$ cat config.mk
export PLATFORM = asap7
export DESIGN_NAME = if_stage_unit
export DESIGN_NICKNAME = d
export VERILOG_FILES = /design/src/rtl/if_stage_unit.sv
export SDC_FILE = /design/constraint.sdc
export NUM_CORES = 1
export LEC_CHECK = 0
export ABC_CLOCK_PERIOD_IN_PS = 470
export BUFFER_PORTS_ARGS = -buffer_cell BUFx2_ASAP7_75t_R
export CAP_MARGIN = 30
export CORE_AREA = 1.5 1.5 15.7 15.9
export CORNER = TC
export DETAILED_ROUTE_END_ITERATION = 7
export DIE_AREA = 0 0 17.2 17.4
export PLACE_DENSITY_LB_ADDON = 0.05
export SYNTH_ARGS = -nofsm -noshare
export SYNTH_HDL_FRONTEND = slang
export SYNTH_SLANG_ARGS = --single-unit
$ cat constraint.sdc
# times in ps, capacitances in fF
create_clock -name clk -period 470 [get_ports clk]
set_input_delay 94 -clock clk [delete_from_list [all_inputs] [get_ports clk]]
set_output_delay 94 -clock clk [all_outputs]
set_load 10 [all_outputs]
$ cat src/rtl/if_stage_unit.sv
// if_stage_unit: MIPS instruction-fetch stage with PC, imem handshake, one-word hold buffer and IF/ID register.
module if_stage_unit #(
    parameter logic [31:0] RESET_PC = 32'h0000_0000,
    parameter logic [31:0] NOP_INST = 32'h0000_0000
) (
    input  logic        clk,
    input  logic        rst,
    input  logic        PCWrite,
    input  logic        IF_ID_Write,
    input  logic        IF_Flush,
    input  logic        PCSrc,
    input  logic        InstSrc,
    input  logic [31:0] BranchTarget,
    input  logic [25:0] JumpIndex,
    output logic        imem_req,
    output logic [31:0] imem_addr,
    input  logic        imem_ack,
    input  logic [31:0] imem_rdata,
    output logic [31:0] IF_ID_Inst,
    output logic [31:0] IF_ID_PC4,
    output logic        IF_ID_Valid,
    output logic [31:0] PC
);
    typedef enum logic {S_REQ, S_HOLD} state_t;

    state_t      state_q, state_d;
    logic [31:0] pc_q, pc_d, hold_q, hold_d, inst_q, inst_d, pc4_q, pc4_d;
    logic        valid_q, valid_d;
    logic        advance, redirect;
    logic [31:0] target, pc_plus4;

    assign advance   = PCWrite & IF_ID_Write;
    assign redirect  = PCWrite & (PCSrc | InstSrc);
    assign target    = InstSrc ? {pc4_q[31:28], JumpIndex, 2'b00} : BranchTarget;
    assign pc_plus4  = pc_q + 32'd4;
    assign imem_req  = state_q == S_REQ;
    assign imem_addr = {pc_q[31:2], 2'b00};
    assign IF_ID_Inst  = inst_q;
    assign IF_ID_PC4   = pc4_q;
    assign IF_ID_Valid = valid_q;
    assign PC          = pc_q;

    always_comb begin
        state_d = state_q;
        pc_d    = pc_q;
        hold_d  = hold_q;
        inst_d  = inst_q;
        pc4_d   = pc4_q;
        valid_d = valid_q;
        if (redirect) begin
            pc_d    = {target[31:2], 2'b00};
            state_d = S_REQ;
            inst_d  = IF_ID_Write ? NOP_INST : inst_q;
            pc4_d   = IF_ID_Write ? pc_plus4 : pc4_q;
            valid_d = IF_ID_Write ? 1'b0 : valid_q;
        end else if (state_q == S_REQ) begin
            if (imem_ack && advance) begin
                inst_d  = imem_rdata;
                pc4_d   = pc_plus4;
                valid_d = 1'b1;
                pc_d    = pc_plus4;
            end else if (imem_ack) begin
                hold_d  = imem_rdata;
                state_d = S_HOLD;
            end else if (advance) begin
                inst_d  = NOP_INST;
                pc4_d   = pc_plus4;
                valid_d = 1'b0;
            end
        end else if (advance) begin
            inst_d  = hold_q;
            pc4_d   = pc_plus4;
            valid_d = 1'b1;
            pc_d    = pc_plus4;
            state_d = S_REQ;
        end
        // A flush kills the ID slot regardless of IF_ID_Write; PC4 is left as-is.
        if (IF_Flush) begin
            inst_d  = NOP_INST;
            pc4_d   = pc4_q;
            valid_d = 1'b0;
        end
    end

    always_ff @(posedge clk or negedge rst) begin
        if (!rst) begin
            state_q <= S_REQ;
            pc_q    <= RESET_PC;
            hold_q  <= 32'd0;
            inst_q  <= NOP_INST;
            pc4_q   <= 32'd0;
            valid_q <= 1'b0;
        end else begin
            state_q <= state_d;
            pc_q    <= pc_d;
            hold_q  <= hold_d;
            inst_q  <= inst_d;
            pc4_q   <= pc4_d;
            valid_q <= valid_d;
        end
    end
endmodule

Word level (Yosys, flattened, before mapping)
Index checks and enable logic that the tools add are counted.
{"block": "classes", "eq_ne": 6, "n_reduce_logical": 7, "bitwise_logic": 7, "muxes": 32, "addsub": 1}
{"cell": "32-bit 2-to-1 mux", "count": 19}
{"cell": "32-bit by 3-bit adder with 32-bit output (second input constant)", "count": 1}
{"cell": "1-bit 2-to-1 mux", "count": 13}
{"cell": "4-bit AND reduction", "count": 2}
{"cell": "5-bit by 2-bit inequality test with 1-bit output (second input constant)", "count": 1}
{"cell": "4-bit by 1-bit inequality test with 1-bit output (second input constant)", "count": 1}
{"cell": "4-bit by 2-bit inequality test with 1-bit output (second input constant)", "count": 1}
{"cell": "1-bit inverter", "count": 4}
{"cell": "4-bit nonzero test", "count": 1}
{"cell": "3-bit by 1-bit inequality test with 1-bit output (second input constant)", "count": 1}
{"cell": "3-bit inequality test (second input constant)", "count": 1}
{"cell": "3-bit AND reduction", "count": 1}
{"cell": "3-bit nonzero test", "count": 1}
{"cell": "1-bit AND", "count": 2}
{"cell": "2-bit inequality test (second input constant)", "count": 1}
{"cell": "2-bit AND reduction", "count": 1}
{"cell": "1-bit logical AND", "count": 1}
{"cell": "1-bit OR", "count": 1}
{"block": "word_totals", "output_inout_bits": 130, "wordCells": 59, "inputBits": 98, "register_bits": 130}

Depth between registers and ports, before layout
Gate-level depths: netlist (run 1).
{"block": "depth", "ltp_word": 7, "ltp_mapped": 8, "ltp_nobuf": 5}

Least setup slack after synthesis (run 1)
No wires, ideal clock.
{"block": "synth_path", "kind": "register to register", "from": "register pc_q[6] (netlist: PC[6])", "to": "register pc_q[30] (netlist: PC[30])", "stages_incl_launch_ff": 8, "t_arrival_ps": 314.8, "path_slack_ps": 128.4, "t_required_ps": 443.2, "path_buffers": 2, "period_less_slack_ps": 341.6, "cell_sequence": "DFFASRHQNx1 -> OR5x1 -> BUFx3 -> OR4x2 -> OR3x1 -> BUFx6f -> OA211x2 -> AOI211x1"}
{"block": "synth_via", "elab_chain_cells": 4, "elab_cells_between_ends": 5, "cone_classes": "1 x add/sub; 4 x mux"}
{"element": "start: declaration", "line": "27", "rtl": "logic [31:0] pc_q, pc_d, hold_q, hold_d, inst_q, inst_d, pc4_q, pc4_d;"}
{"element": "start signal: assignment", "line": "95", "rtl": "pc_q <= pc_d;"}
{"element": "32-bit by 3-bit adder with 32-bit output (*)", "line": "35", "rtl": "assign pc_plus4 = pc_q + 32'd4;"}
{"element": "32-bit 2-to-1 mux, on equally long branches", "line": "57, 70"}
{"element": "32-bit 2-to-1 mux (*)", "line": "56", "rtl": "end else if (state_q == S_REQ) begin"}
{"element": "32-bit 2-to-1 mux (*)", "line": "50", "rtl": "if (redirect) begin"}
Every way passes the cells marked *; elsewhere a longest branch is shown, timed or not. The select of a mux whose other input is x is not followed.
A chain may end at the register's enable or synchronous reset.

Worst setup path after layout (run 1)
{"block": "layout_path", "from": "register pc_q[3] (netlist: PC[3])", "to": "register pc4_q[31] (netlist: IF_ID_PC4[31])"}
{"block": "layout_via", "elab_chain_cells": 6, "elab_cells_between_ends": 7, "cone_classes": "1 x add/sub; 6 x mux"}
{"element": "32-bit by 3-bit adder with 32-bit output (*)", "line": "35"}
{"element": "32-bit 2-to-1 mux", "line": "65, 70"}
{"element": "32-bit 2-to-1 mux", "line": "62", "rtl": "end else if (imem_ack) begin"}
{"element": "32-bit 2-to-1 mux", "line": "57", "rtl": "if (imem_ack && advance) begin"}
{"element": "32-bit 2-to-1 mux", "line": "56"}
{"element": "32-bit 2-to-1 mux (*)", "line": "50"}
{"element": "end signal: assignment", "line": "98", "rtl": "pc4_q <= pc4_d;"}
{"element": "end: declaration", "line": "27"}
Marked as above.

==> impl_results.html, run 1 <==
<table>
<tr><th>Metric</th><th>Value</th></tr>
<tr><th colspan="2">Logic synthesis</th></tr>
<tr><td>Post-synthesis average cell area</td><td>0.137 um2</td></tr>
<tr><td>Share of the yosys chip area belonging to registers</td><td>around 45%</td></tr>
<tr><td>Total number of yosys warnings</td><td>1</td></tr>
<tr><td>Number of storage elements in the synthesis netlist</td><td>between 100 and 150</td></tr>
<tr><td>Post-synth ARST share</td><td>100%</td></tr>
<tr><td>Most used DFF post-synth</td><td>DFFASRHQNx1_ASAP7_75t_R</td></tr>
<tr><td>Summed instance area of the synthesized netlist</td><td>between 100 and 150 um2</td></tr>
<tr><td>Number of distinct library cells after synthesis</td><td>36</td></tr>
<tr><td>Synthesized instance count</td><td>about 780</td></tr>
<tr><th colspan="2">Power and ir drop</th></tr>
<tr><td>LEAKAGE</td><td>between 0.08 and 0.09 uW</td></tr>
<tr><td>Sw frac</td><td>43.5%</td></tr>
<tr><td>Pwr dens</td><td>roughly 8500 mW/mm2</td></tr>
<tr><td>Final total power</td><td>between 1000 and 1500 uW</td></tr>
<tr><td>Internal power component</td><td>630 uW</td></tr>
<tr><td>Sequential share of power</td><td>a little over 30%</td></tr>
<tr><td>Worst VDD drop</td><td>slightly below 0.003 V</td></tr>
<tr><td>Clock Power Share</td><td>between 20 and 30%</td></tr>
<tr><td>Combinational group share of total power</td><td>between 30% and 40%</td></tr>
<tr><td>Switching power of the nets</td><td>roughly 490 uW</td></tr>
<tr><th colspan="2">Detailed routing</th></tr>
<tr><td>Final antenna-violating net count</td><td>0</td></tr>
<tr><td>Post-DR wirelength/cell</td><td>around 2.1 um</td></tr>
<tr><td>DRC violation count after routing</td><td>0</td></tr>
<tr><td>Number of vias per cell</td><td>between 6 and 7</td></tr>
<tr><td>Pre-antenna DRT Iters</td><td>4</td></tr>
<tr><td>Total length of routed wires</td><td>~2.5 mm</td></tr>
<tr><td>DRC marker count from the first detailed-route iteration</td><td>about 250</td></tr>
<tr><td>Via count</td><td>approximately 8,100</td></tr>
<tr><th colspan="2">Timing</th></tr>
<tr><td>Setup Viol. Count Final</td><td>0</td></tr>
<tr><td>Clk_skew</td><td>between 5 and 6 ps</td></tr>
<tr><td>Final period utilization</td><td>around 83%</td></tr>
<tr><td>Normalized max-slew margin</td><td>approximately 30%</td></tr>
<tr><td>Post-Route Setup TNS</td><td>0 ps</td></tr>
<tr><td>Highest clock rate</td><td>about 2600 MHz</td></tr>
<tr><td>Count of final hold-check violations</td><td>0</td></tr>
<tr><td>Transition time at the pin with the least slew margin</td><td>roughly 220 ps</td></tr>
<tr><td>Number of pins with negative max-slew slack in the final report</td><td>0</td></tr>
<tr><td>RSZ-0062 raised after global routing</td><td>no</td></tr>
<tr><td>Minimum clock period</td><td>392 ps</td></tr>
<tr><td>Final Hold Slack</td><td>around 26 ps</td></tr>
<tr><td>Setup ws final</td><td>between 70 and 80 ps</td></tr>
<tr><th colspan="2">Finish</th></tr>
<tr><td>Antenna diode count</td><td>0</td></tr>
<tr><td>Multi-input logic area</td><td>around 47 um2</td></tr>
<tr><td>Most common cell after layout, fill and taps aside</td><td>BUFx2_ASAP7_75t_R</td></tr>
<tr><td>Final non-filler cell total</td><td>between 1,000 and 1,500</td></tr>
<tr><td>Commonest non-fill, non-tap cells in the layout</td><td>219 x BUFx2_ASAP7_75t_R, 126 x DFFASRHQNx1_ASAP7_75t_R, 126 x TIEHIx1_ASAP7_75t_R</td></tr>
<tr><td>Area taken by flip-flops and latches</td><td>47.8 um2</td></tr>
<tr><td>Nets</td><td>roughly 1,200</td></tr>
<tr><td>Fillers</td><td>~1,200</td></tr>
<tr><td>Layout cell share with drive strength beyond 1</td><td>between 30% and 40%</td></tr>
<tr><td>Area growth from synthesis to layout</td><td>23.3%</td></tr>
<tr><th colspan="2">Job</th></tr>
<tr><td>Max Cap Viol</td><td>0</td></tr>
<tr><th colspan="2">Clock network</th></tr>
<tr><td>Cell at the root of the clock tree</td><td>BUFx4_ASAP7_75t_R</td></tr>
<tr><td>TritonCTS clock tree</td><td>done</td></tr>
<tr><td>H-tree level count</td><td>4</td></tr>
<tr><td>Count of instances resized after the clock tree is built</td><td>0</td></tr>
<tr><td>Setup Buffers After CTS</td><td>0</td></tr>
<tr><td>Hold buffer count at CTS</td><td>0</td></tr>
<tr><td>Clock edge transition at the registers on the reported setup and hold paths</td><td>16 ps</td></tr>
<tr><td>Number of clock sinks seen by CTS</td><td>between 100 and 150</td></tr>
<tr><td>Worst-skew pair later-pin latency</td><td>around 84 ps</td></tr>
<tr><td>TritonCTS Buffers</td><td>17</td></tr>
<tr><td>Deepest clock path buffer count</td><td>2</td></tr>
<tr><th colspan="2">Setup path</th></tr>
<tr><td>Element type at the critical path start</td><td>flop</td></tr>
<tr><td>WP data required</td><td>546 ps</td></tr>
<tr><td>Logic depth of the worst path, buffers included</td><td>5</td></tr>
<tr><td>Highest fanout seen on the critical path</td><td>13</td></tr>
<tr><td>Largest delay contributor family on the critical path</td><td>simple AND/OR/NAND/NOR gates</td></tr>
<tr><td>Arr. time, crit path</td><td>around 470 ps</td></tr>
<tr><td>Biggest cell delay along the critical path</td><td>between 70 and 80 ps</td></tr>
<tr><td>R2R Setup Slk</td><td>about 78 ps</td></tr>
<tr><td>Reg2reg path depth</td><td>5</td></tr>
<tr><td>Kind of capture point of the worst setup path</td><td>flop</td></tr>
<tr><td>Cell-by-cell listing of the critical path</td><td>OR5x1, OR4x2, OR3x1, OR5x1, OA211x2</td></tr>
<tr><td>Type of the worst setup path</td><td>reg -&gt; reg</td></tr>
<tr><td>Number of buffer and inverter stages on the critical path</td><td>0</td></tr>
<tr><td>Most frequent cell on the critical path</td><td>OR5x1_ASAP7_75t_R</td></tr>
<tr><td>Highest-delay cell along the critical path</td><td>DFFASRHQNx1_ASAP7_75t_R</td></tr>
<tr><th colspan="2">Outcome</th></tr>
<tr><td>Run status</td><td>complete, no violations</td></tr>
<tr><th colspan="2">Worst hold path</th></tr>
<tr><td>Worst hold path class</td><td>in -&gt; async</td></tr>
<tr><th colspan="2">Die</th></tr>
<tr><td>Total Die Area</td><td>roughly 300 um2</td></tr>
<tr><td>Starting utilization of the core area</td><td>a little over half</td></tr>
<tr><td>DIE HEIGHT</td><td>17.4 um</td></tr>
<tr><td>Std cell rows</td><td>between 50 and 60</td></tr>
<tr><td>Total core area</td><td>between 150 and 200 um2</td></tr>
<tr><td>Die extent in x</td><td>about 17 um</td></tr>
<tr><td>IO Count</td><td>about 230</td></tr>
<tr><th colspan="2">GRT</th></tr>
<tr><td>Global route total overflow</td><td>0</td></tr>
<tr><td>GRT Util Overall</td><td>under 10%</td></tr>
<tr><td>Number of global-route vias before repair</td><td>7,421</td></tr>
<tr><td>Maximum number of pins on one net before global-route repair</td><td>70</td></tr>
<tr><td>Global-route wire length before repair</td><td>~3.9 mm</td></tr>
<tr><th colspan="2">Placement</th></tr>
<tr><td>Post-placement worst setup slack</td><td>86.2 ps</td></tr>
<tr><td>HPWL reported at the end of detailed placement</td><td>~1.8 mm</td></tr>
<tr><td>Total of buffers placed on input and output ports</td><td>219</td></tr>
<tr><td>Routability cong.</td><td>~0.55</td></tr>
<tr><td>Cells after DPL</td><td>between 1,000 and 1,500</td></tr>
</table>
==> cells in the mapped netlist (all sizes together) (2+ instances only) <==
| cell type | number | area share (%) |
|---|---|---|
| AO22 | 4 | 0.50 |
| AO21 | 84 | 6.9 |
| DFFASRHQN | 126 | 45 |
| INV | 106 | 4.4 |
| OR2 | 11 | 0.91 |
| AO32 | 2 | 0.22 |
| AOI211 | 3 | 0.50 |
| AND3 | 8 | 0.66 |
| XNOR2 | 17 | 2.6 |
| BUF | 91 | 6.4 |
| OR3 | 23 | 1.9 |
| OAI22 | 33 | 4.5 |
| AND2 | 45 | 3.7 |
| AOI21 | 12 | 1.3 |
| AO222 | 6 | 0.99 |
| OA21 | 45 | 4.3 |
| OR4 | 18 | 1.7 |
| NOR2 | 40 | 3.3 |
| OA211 | 18 | 2.0 |
| OR5 | 5 | 0.55 |
| OAI21 | 19 | 2.1 |
| NAND2 | 49 | 4.0 |
==> sequential cells by signal, summed over array words and instances, names as in the netlist <==
name / count
hold_q: 32
state_q: 1
IF_ID_PC4: 30
PC: 30
IF_ID_Inst: 32
IF_ID_Valid: 1
==> worst reg2reg max path, stage by stage (launching register included) <==
cell and delay, ps:
DFFASRHQNx1_ASAP7_75t_R 79, OR5x1_ASAP7_75t_R 77, OR4x2_ASAP7_75t_R 60, OR3x1_ASAP7_75t_R 72
OR5x1_ASAP7_75t_R 60, OA211x2_ASAP7_75t_R 37
==> layer usage <==
metal	routed length, um	track usage (%)	vias up
M6	0	0	0
M5	136	3.56	0
M7	0	0	-
M1	-	-	3000
M4	273	4.08	140
M3	1190	19.7	546
M2	870	21.3	4374
==> kinds of logic after synthesis <==
kind of cell    after synthesis  synth area share, %
xor+xnor                     17                 2.57
compound gates              232                 24.3
flops                       126                 45.0
simple gates                202                 17.2
buf+inv                     197                 10.8
other cells                   2               0.0825
==> power groups by stage <==
stage               clock network [uW]  logic (uW)  registers (uW)
CTS                                328         446             346
floorplan                            0         371             345
finish                             327         443             346
detailed placement                   0         445             351
global route                       340         459             349
global placement                     0         443             350
==> per-stage QoR <==
step,area (um2),utilization (%)
4_1_cts,131,65.8
2_1_floorplan,112,-
5_1_grt,131,65.8
3_3_place_gp,125,63.1
3_5_place_dp,125,63.1
6_report,131,65.8
==> worst paths after layout <==
kind                                      from              to
worst max-delay path                     PC[3]   IF_ID_PC4[31]
worst min-delay path                       rst   IF_ID_Inst[4]
worst max register to register           PC[3]   IF_ID_PC4[31]
worst min register to register  IF_ID_Inst[23]  IF_ID_Inst[23]
max in group asynchronous                  rst   IF_ID_Inst[5]
min in group clk                imem_rdata[21]      hold_q[21]
==> area by class of cell <==
cell class,instances,share of cell area (%)
Clock buffer,19,2.79
Clock inverter,13,1.32
Inverter,106,3.55
Multi-Input combinational cell,451,35.8
Sequential cell,126,36.6
Tap cell,104,2.32
Tie cell,132,4.42
Timing Repair Buffer,233,13.3
Note: power is estimated with default switching activity, not from simulation.
==> run 2: changes to the inputs <==
--- a/config.mk
+++ b/config.mk
@@ -5,13 +5,14 @@
 export SDC_FILE = /design/constraint.sdc
 export NUM_CORES = 1
 export LEC_CHECK = 0
-export ABC_CLOCK_PERIOD_IN_PS = 470
+export ABC_AREA = 1
+export ABC_CLOCK_PERIOD_IN_PS = 330
 export BUFFER_PORTS_ARGS = -buffer_cell BUFx2_ASAP7_75t_R
 export CAP_MARGIN = 30
-export CORE_AREA = 1.5 1.5 15.7 15.9
+export CORE_AREA = 1.5 1.5 16.8 17
 export CORNER = TC
 export DETAILED_ROUTE_END_ITERATION = 7
-export DIE_AREA = 0 0 17.2 17.4
+export DIE_AREA = 0 0 18.3 18.5
 export PLACE_DENSITY_LB_ADDON = 0.05
 export SYNTH_ARGS = -nofsm -noshare
 export SYNTH_HDL_FRONTEND = slang
==> constraint.sdc (replaced) <==
# times in ps, capacitances in fF
create_clock -name clk -period 330 [get_ports clk]
set_input_delay 66 -clock clk [delete_from_list [all_inputs] [get_ports clk]]
set_output_delay 66 -clock clk [all_outputs]
set_load 10 [all_outputs]
==> run 2 against run 1 <==
Routed wire length up 4.8%. Largest power group unchanged. Largest cell class is now multi-input gates. Utilization fell by 5.5 points. Combinational power is 75% higher. Setup slack worse by 66 ps. Clock skew rose by 0.33 ps. Synthesized cell count grew 9.8%. First-iteration DRC count shrank 47%. Sequential share of layout area decreased by 2.3 points. Clock-buffer cell count stayed put. Sequential power rose by 53%. Non-clock buffer count up 24.
==> impl_results.html, run 2 <==
<table>
<tr><th>Metric</th><th>Value</th></tr>
<tr><th colspan="2">Outcome</th></tr>
<tr><td>Run status</td><td>complete, no violations</td></tr>
<tr><th colspan="2">Clock network</th></tr>
<tr><td>Number of clock sinks seen by CTS</td><td>roughly 130</td></tr>
<tr><td>Cell at the root of the clock tree</td><td>BUFx4_ASAP7_75t_R</td></tr>
<tr><td>TritonCTS Buffers</td><td>17</td></tr>
<tr><td>H-tree level count</td><td>4</td></tr>
<tr><td>TritonCTS clock tree</td><td>done</td></tr>
<tr><td>Worst-skew pair later-pin latency</td><td>approximately 85 ps</td></tr>
<tr><td>Setup Buffers After CTS</td><td>0</td></tr>
<tr><td>Deepest clock path buffer count</td><td>2</td></tr>
<tr><td>Clock edge transition at the registers on the reported setup and hold paths</td><td>~16 ps</td></tr>
<tr><th colspan="2">Timing</th></tr>
<tr><td>Post-Route Setup TNS</td><td>0 ps</td></tr>
<tr><td>Normalized max-slew margin</td><td>between 60% and 70%</td></tr>
<tr><td>Number of pins with negative max-slew slack in the final report</td><td>0</td></tr>
<tr><td>Count of final hold-check violations</td><td>0</td></tr>
<tr><td>Highest clock rate</td><td>3150 MHz</td></tr>
<tr><td>Minimum clock period</td><td>317 ps</td></tr>
<tr><td>Transition time at the pin with the least slew margin</td><td>127 ps</td></tr>
<tr><td>Setup Viol. Count Final</td><td>0</td></tr>
<tr><td>RSZ-0062 raised after global routing</td><td>no</td></tr>
<tr><td>Final period utilization</td><td>96.1%</td></tr>
<tr><td>Clk_skew</td><td>just over 6 ps</td></tr>
<tr><th colspan="2">Detailed routing</th></tr>
<tr><td>Post-DR wirelength/cell</td><td>approximately 2 um</td></tr>
<tr><td>Final antenna-violating net count</td><td>0</td></tr>
<tr><td>Total length of routed wires</td><td>~2.6 mm</td></tr>
<tr><td>Pre-antenna DRT Iters</td><td>4</td></tr>
<tr><td>DRC violation count after routing</td><td>0</td></tr>
<tr><td>Number of vias per cell</td><td>6.35</td></tr>
<tr><td>Via count</td><td>between 8,000 and 9,000</td></tr>
<tr><td>DRC marker count from the first detailed-route iteration</td><td>131</td></tr>
<tr><th colspan="2">Logic synthesis</th></tr>
<tr><td>Number of storage elements in the synthesis netlist</td><td>126</td></tr>
<tr><td>Summed instance area of the synthesized netlist</td><td>approximately 110 um2</td></tr>
<tr><td>Compound-gate portion of the synthesized area</td><td>a little under a quarter</td></tr>
<tr><td>Post-synth ARST share</td><td>between 90% and 100%</td></tr>
<tr><td>Cell type with the highest aggregate area in the netlist</td><td>DFFASRHQNx1_ASAP7_75t_R</td></tr>
<tr><td>Total number of yosys warnings</td><td>1</td></tr>
<tr><td>Top cells by instance count after synthesis</td><td>139 x AO21x1_ASAP7_75t_R, 138 x NOR2x1_ASAP7_75t_R, 126 x DFFASRHQNx1_ASAP7_75t_R, 108 x INVx1_ASAP7_75t_R, 68 x BUFx2_ASAP7_75t_R</td></tr>
<tr><td>Post-synthesis average cell area</td><td>roughly 0.13 um2</td></tr>
<tr><td>Synthesized instance count</td><td>852</td></tr>
<tr><td>Simple-gate share of the synthesized area</td><td>21.7%</td></tr>
<tr><td>Number of distinct library cells after synthesis</td><td>31</td></tr>
<tr><td>Area share of xor/xnor cells in the synthesized design</td><td>under 10%</td></tr>
<tr><td>Share of the synthesized area in the top cell type</td><td>42.7%</td></tr>
<tr><td>Adder and majority cell fraction of the synthesized area</td><td>0%</td></tr>
<tr><td>Combinational family with the most area after synthesis</td><td>compound AO/OA/AOI/OAI gates</td></tr>
<tr><td>Count leader, synth</td><td>AO21x1_ASAP7_75t_R</td></tr>
<tr><td>Most used DFF post-synth</td><td>DFFASRHQNx1_ASAP7_75t_R</td></tr>
<tr><td>Area contributors post-synth</td><td>DFFASRHQNx1_ASAP7_75t_R 43%, AO21x1_ASAP7_75t_R 11%, NOR2x1_ASAP7_75t_R 11%</td></tr>
<tr><td>Share of the yosys chip area belonging to registers</td><td>42.7%</td></tr>
<tr><th colspan="2">Placement</th></tr>
<tr><td>HPWL reported at the end of detailed placement</td><td>1.98 mm</td></tr>
<tr><td>Total of buffers placed on input and output ports</td><td>219</td></tr>
<tr><td>Routability cong.</td><td>~0.56</td></tr>
<tr><td>Cells after DPL</td><td>between 1,000 and 1,500</td></tr>
<tr><th colspan="2">Setup path</th></tr>
<tr><td>Arr. time, crit path</td><td>approximately 250 ps</td></tr>
<tr><td>WP data required</td><td>roughly 260 ps</td></tr>
<tr><td>Type of the worst setup path</td><td>reg -&gt; out</td></tr>
<tr><td>Worst R2R End</td><td>PC[29]</td></tr>
<tr><td>Kind of capture point of the worst setup path</td><td>output port</td></tr>
<tr><td>Reg2reg path depth</td><td>8</td></tr>
<tr><td>R2R Setup Slk</td><td>31 ps</td></tr>
<tr><td>Origin of the worst setup path</td><td>PC[26]</td></tr>
<tr><td>Highest fanout seen on the critical path</td><td>4</td></tr>
<tr><td>Critical register-to-register path startpoint</td><td>PC[3]</td></tr>
<tr><td>Element type at the critical path start</td><td>flop</td></tr>
<tr><th colspan="2">Finish</th></tr>
<tr><td>Area growth from synthesis to layout</td><td>24.5%</td></tr>
<tr><td>Layout cell share with drive strength beyond 1</td><td>just over 30%</td></tr>
<tr><td>Final non-filler cell total</td><td>roughly 1,300</td></tr>
<tr><td>Commonest non-fill, non-tap cells in the layout</td><td>230 x BUFx2_ASAP7_75t_R, 139 x AO21x1_ASAP7_75t_R, 138 x NOR2x1_ASAP7_75t_R</td></tr>
<tr><td>Most common cell after layout, fill and taps aside</td><td>BUFx2_ASAP7_75t_R</td></tr>
<tr><td>Antenna diode count</td><td>0</td></tr>
<tr><td>Nets</td><td>around 1,300</td></tr>
<tr><th colspan="2">Die</th></tr>
<tr><td>DIE HEIGHT</td><td>18.5 um</td></tr>
<tr><td>IO Count</td><td>228</td></tr>
<tr><td>Starting utilization of the core area</td><td>48.5%</td></tr>
<tr><td>Die extent in x</td><td>between 15 and 20 um</td></tr>
<tr><td>Total Die Area</td><td>around 340 um2</td></tr>
<tr><td>Std cell rows</td><td>56</td></tr>
<tr><td>Total core area</td><td>231 um2</td></tr>
<tr><th colspan="2">GRT</th></tr>
<tr><td>Number of global-route vias before repair</td><td>~7,700</td></tr>
<tr><td>Global route total overflow</td><td>0</td></tr>
<tr><td>Global-route wire length before repair</td><td>between 4 and 5 mm</td></tr>
<tr><td>GRT Util Overall</td><td>roughly 9%</td></tr>
<tr><td>Maximum number of pins on one net before global-route repair</td><td>66</td></tr>
<tr><th colspan="2">Worst hold path</th></tr>
<tr><td>Hold wc startpoint</td><td>imem_rdata[0]</td></tr>
<tr><td>Worst Hold Depth</td><td>2</td></tr>
<tr><td>Worst hold path class</td><td>in -&gt; reg</td></tr>
<tr><td>Destination of the worst hold path</td><td>hold_q[0]</td></tr>
<tr><th colspan="2">Power and ir drop</th></tr>
<tr><td>Worst VDD drop</td><td>roughly 0.0044 V</td></tr>
<tr><td>Pwr dens</td><td>between 10,000 and 15,000 mW/mm2</td></tr>
<tr><td>LEAKAGE</td><td>roughly 0.093 uW</td></tr>
<tr><th colspan="2">Job</th></tr>
<tr><td>Max Cap Viol</td><td>0</td></tr>
</table>
-- run 2: logic make-up after synthesis --
| kind of cell | Yosys count |
|---|---|
| compound gates | 253 |
| xor+xnor | 13 |
| buf+inv | 194 |
| flops | 126 |
| other cells | 2 |
| simple gates | 264 |
-- run 2: through the flow --
| step | hold WS [ps] | area (um2) | total power [uW] | utilization (%) | worst slack [ps] |
|---|---|---|---|---|---|
| floorplan | 44.8 | 118 | 1180 | - | 42.7 |
| global placement | 62.1 | 133 | 1310 | 57.7 | 33.2 |
| detailed placement | 63.0 | 133 | 1310 | 57.7 | 29.2 |
| CTS | 0.764 | 139 | 1780 | 60.0 | 8.22 |
| global route | 0.0842 | 139 | 1820 | 60.3 | 3.29 |
| finish | 4.89 | 139 | 1760 | 60.3 | 12.7 |
-- run 2: worst max-delay path: stages (launching register included) --
cell                     delay [ps]
DFFASRHQNx1_ASAP7_75t_R          79
INVx1_ASAP7_75t_R                39
BUFx2_ASAP7_75t_R                48
-- run 2: layout make-up --
| cell class | instances | area, um2 |
|---|---|---|
| clock buffer | 19 | 3.62 |
| clock inverter | 13 | 1.52 |
| fill | 1453 | 91.7 |
| inverter | 112 | 4.97 |
| multi-input combinational | 530 | 52.3 |
| sequential | 126 | 47.8 |
| tap | 112 | 3.27 |
| tie | 132 | 5.77 |
| timing repair buffer | 257 | 20.1 |
-- run 2: what timing repair did --
action,in CTS,in global routing
setup endpoints to repair,0,1
endpoints found under the hold margin,7,11
hold buffers,1,11
resized for setup,0,1
-- run 2: worst max-delay path by stage --
stage | to | slack [ps] | cells past startpoint
after global placement | PC[29] | 33 | 8
final | imem_addr[26] | 13 | 2
after detailed placement | PC[29] | 29 | 8
after global routing | PC[26] | 3 | 2
after CTS | imem_req | 8 | 2
after floorplan | PC[11] | 43 | 6
-- run 2: layer usage --
metal	vias to the layer above	global-route usage [%]	wire length, um
M1	3210	-	-
M2	4412	19.9	966
M3	501	18.2	1240
M4	130	4.06	270
M5	4	3.14	119
M6	0	0	0
M7	-	0	0
-- run 2: power breakdown --
| group | switching (uW) | leakage [uW] | internal (uW) |
|---|---|---|---|
| sequential | 73.2 | 0.0207 | 455 |
| clock | 215 | 0.00696 | 248 |
| combinational | 530 | 0.0655 | 244 |
| total | 818 | 0.0932 | 947 |
==> run 3: changes to the inputs <==
--- a/config.mk
+++ b/config.mk
@@ -9,10 +9,10 @@
 export ABC_CLOCK_PERIOD_IN_PS = 330
 export BUFFER_PORTS_ARGS = -buffer_cell BUFx2_ASAP7_75t_R
 export CAP_MARGIN = 30
-export CORE_AREA = 1.5 1.5 16.8 17
+export CORE_AREA = 1.5 1.5 15.2 18.8
 export CORNER = TC
 export DETAILED_ROUTE_END_ITERATION = 7
-export DIE_AREA = 0 0 18.3 18.5
+export DIE_AREA = 0 0 16.7 20.3
 export PLACE_DENSITY_LB_ADDON = 0.05
 export SYNTH_ARGS = -nofsm -noshare
 export SYNTH_HDL_FRONTEND = slang
==> run 3 against run 2 <==
Largest cell class unchanged. Die area grew 0.14%. Critical endpoint is now imem_req. Clock-buffer cell count grew 2. Critical path depth unchanged. Combinational power grew 0.6%. Sequential share of layout area shrank 0.49 points. Total power rose by 1.3%. Clock power rose by 3%.
==> impl_results.html, run 3 (synthesis gave the netlist of run 2 again) <==
<table>
<tr><th>Metric</th><th>Value</th></tr>
<tr><th colspan="2">Timing</th></tr>
<tr><td>Setup Viol. Count Final</td><td>0</td></tr>
<tr><td>Final period utilization</td><td>around 97%</td></tr>
<tr><td>Count of final hold-check violations</td><td>0</td></tr>
<tr><td>Final Hold Slack</td><td>between 5 and 6 ps</td></tr>
<tr><td>Minimum clock period</td><td>~320 ps</td></tr>
<tr><td>Normalized max-slew margin</td><td>48.7%</td></tr>
<tr><td>Highest clock rate</td><td>between 3000 and 4000 MHz</td></tr>
<tr><td>RSZ-0062 raised after global routing</td><td>no</td></tr>
<tr><td>Transition time at the pin with the least slew margin</td><td>164 ps</td></tr>
<tr><td>Number of pins with negative max-slew slack in the final report</td><td>0</td></tr>
<tr><td>Post-Route Setup TNS</td><td>0 ps</td></tr>
<tr><td>Clk_skew</td><td>between 5 and 6 ps</td></tr>
<tr><td>Setup ws final</td><td>about 11 ps</td></tr>
<tr><th colspan="2">Setup path</th></tr>
<tr><td>Element type at the critical path start</td><td>flop</td></tr>
<tr><td>Critical register-to-register path startpoint</td><td>PC[3]</td></tr>
<tr><td>Cell-by-cell listing of the critical path</td><td>BUFx10, BUFx4f</td></tr>
<tr><td>Reg2reg path depth</td><td>8</td></tr>
<tr><td>Kind of capture point of the worst setup path</td><td>output port</td></tr>
<tr><td>Type of the worst setup path</td><td>reg -&gt; out</td></tr>
<tr><td>Arr. time, crit path</td><td>approximately 250 ps</td></tr>
<tr><td>WP data required</td><td>264 ps</td></tr>
<tr><td>R2R Setup Slk</td><td>around 30 ps</td></tr>
<tr><td>Highest-delay cell along the critical path</td><td>DFFASRHQNx1_ASAP7_75t_R</td></tr>
<tr><td>Largest delay contributor family on the critical path</td><td>buffers and inverters</td></tr>
<tr><td>Worst R2R End</td><td>PC[29]</td></tr>
<tr><td>Highest fanout seen on the critical path</td><td>63</td></tr>
<tr><td>Number of buffer and inverter stages on the critical path</td><td>2</td></tr>
<tr><td>Biggest cell delay along the critical path</td><td>approximately 73 ps</td></tr>
<tr><th colspan="2">Placement</th></tr>
<tr><td>HPWL reported at the end of detailed placement</td><td>2.05 mm</td></tr>
<tr><td>Post-place instance area</td><td>between 100 and 150 um2</td></tr>
<tr><td>Post-placement worst setup slack</td><td>around 29 ps</td></tr>
<tr><td>Routability cong.</td><td>approximately 0.55</td></tr>
<tr><td>Total of buffers placed on input and output ports</td><td>approximately 220</td></tr>
<tr><th colspan="2">Worst hold path</th></tr>
<tr><td>Worst Hold Depth</td><td>2</td></tr>
<tr><td>Hold wc startpoint</td><td>imem_rdata[24]</td></tr>
<tr><td>Destination of the worst hold path</td><td>hold_q[24]</td></tr>
<tr><td>Worst hold path class</td><td>in -&gt; reg</td></tr>
<tr><th colspan="2">Clock network</th></tr>
<tr><td>Deepest clock path buffer count</td><td>2</td></tr>
<tr><td>H-tree level count</td><td>4</td></tr>
<tr><td>Cell at the root of the clock tree</td><td>BUFx4_ASAP7_75t_R</td></tr>
<tr><td>Worst-skew pair later-pin latency</td><td>~85 ps</td></tr>
<tr><td>Clock edge transition at the registers on the reported setup and hold paths</td><td>15 ps</td></tr>
<tr><td>TritonCTS clock tree</td><td>done</td></tr>
<tr><td>TritonCTS Buffers</td><td>17</td></tr>
<tr><td>Number of clock sinks seen by CTS</td><td>between 100 and 150</td></tr>
<tr><th colspan="2">Die</th></tr>
<tr><td>Die extent in x</td><td>16.7 um</td></tr>
<tr><td>Std cell rows</td><td>between 60 and 70</td></tr>
<tr><td>DIE HEIGHT</td><td>20.3 um</td></tr>
<tr><td>IO Count</td><td>about 230</td></tr>
<tr><td>Total core area</td><td>around 230 um2</td></tr>
<tr><td>Starting utilization of the core area</td><td>48.2%</td></tr>
<tr><td>Total Die Area</td><td>339 um2</td></tr>
<tr><th colspan="2">GRT</th></tr>
<tr><td>Global-route wire length before repair</td><td>~4.0 mm</td></tr>
<tr><td>Number of global-route vias before repair</td><td>~7,700</td></tr>
<tr><td>Global route total overflow</td><td>0</td></tr>
<tr><td>Maximum number of pins on one net before global-route repair</td><td>between 60 and 70</td></tr>
<tr><td>GRT Util Overall</td><td>approximately a tenth</td></tr>
<tr><th colspan="2">Power and ir drop</th></tr>
<tr><td>LEAKAGE</td><td>~0.095 uW</td></tr>
<tr><td>Worst VDD drop</td><td>0.00660 V</td></tr>
<tr><td>Pwr dens</td><td>between 10,000 and 15,000 mW/mm2</td></tr>
<tr><th colspan="2">Detailed routing</th></tr>
<tr><td>DRC marker count from the first detailed-route iteration</td><td>between 100 and 150</td></tr>
<tr><td>Post-DR wirelength/cell</td><td>about 2.0 um</td></tr>
<tr><td>Number of vias per cell</td><td>approximately 6.3</td></tr>
<tr><td>Total M4 wirelength after detailed routing</td><td>229 um</td></tr>
<tr><td>M3 wire length</td><td>between 1 and 1.5 mm</td></tr>
<tr><td>Wire length the detailed router placed on M2</td><td>958 um</td></tr>
<tr><td>DRC violation count after routing</td><td>0</td></tr>
<tr><td>Final antenna-violating net count</td><td>0</td></tr>
<tr><td>Via count</td><td>~8,400</td></tr>
<tr><td>Total length of routed wires</td><td>around 2.6 mm</td></tr>
<tr><td>Pre-antenna DRT Iters</td><td>4</td></tr>
<tr><th colspan="2">Finish</th></tr>
<tr><td>Antenna diode count</td><td>0</td></tr>
<tr><td>Nets</td><td>around 1,300</td></tr>
<tr><td>Area growth from synthesis to layout</td><td>26.3%</td></tr>
<tr><td>Fillers</td><td>1,382</td></tr>
<tr><td>Layout cell share with drive strength beyond 1</td><td>between 30% and 40%</td></tr>
<tr><td>Most common cell after layout, fill and taps aside</td><td>BUFx2_ASAP7_75t_R</td></tr>
<tr><td>Commonest non-fill, non-tap cells in the layout</td><td>245 x BUFx2_ASAP7_75t_R, 139 x AO21x1_ASAP7_75t_R, 138 x NOR2x1_ASAP7_75t_R</td></tr>
<tr><td>Final cell area excluding filler cells</td><td>around 140 um2</td></tr>
<tr><th colspan="2">Job</th></tr>
<tr><td>Max Cap Viol</td><td>0</td></tr>
<tr><th colspan="2">Outcome</th></tr>
<tr><td>Run status</td><td>complete, no violations</td></tr>
</table>
-- run 3: report_power, final --
group          total, uW  internal (uW)  switching, uW
clock network        478            277            201
registers            530            456           74.4
logic                779            247            532
total               1790            980            807
-- run 3: timing repair --
item,4_1_cts,5_1_grt
setup buffers,0,0
setup endpoints to repair,1,1
hold endpoints to repair,11,21
hold buffers,7,21
gates resized for setup,3,1
-- run 3: layout make-up --
type	count	area [um2]	share of cell area, %
Sequential cell	126	47.8	33.8
Inverter	112	4.97	3.52
Multi-Input combinational cell	530	52.3	37.0
Timing Repair Buffer	279	21.6	15.3
Tie cell	132	5.77	4.08
Tap cell	126	3.67	2.60
Clock inverter	11	1.14	0.804
Clock buffer	21	4.18	2.96
-- run 3: how the worst max path moves through the flow --
stage	start	endpoint	slack, ps	cells after the start
2_1_floorplan	PC[6]	PC[11]	43	6
3_3_place_gp	PC[3]	IF_ID_PC4[29]	32	8
4_1_cts	state_q	imem_req	6	2
3_5_place_dp	PC[3]	PC[29]	29	8
5_1_grt	state_q	imem_req	3	2
6_report	state_q	imem_req	11	2
-- run 3: layer usage --
metal | part of all wire, % | up-vias | global-route usage [%]
M3 | 50 | 435 | 19.6
M1 | - | 3254 | -
M4 | 8.7 | 127 | 3.46
M7 | 0 | - | 0
M2 | 36 | 4554 | 19.4
M6 | 0 | 0 | 0
M5 | 5.1 | 0 | 3.39
-- run 3: metrics by stage --
step	utilization [%]	std cells	power, uW
3_3_place_gp	57.6	1277	1310
5_1_grt	60.8	1337	1840
6_report	60.8	1337	1790
2_1_floorplan	-	982	1180
4_1_cts	60.2	1316	1790
3_5_place_dp	57.6	1277	1310
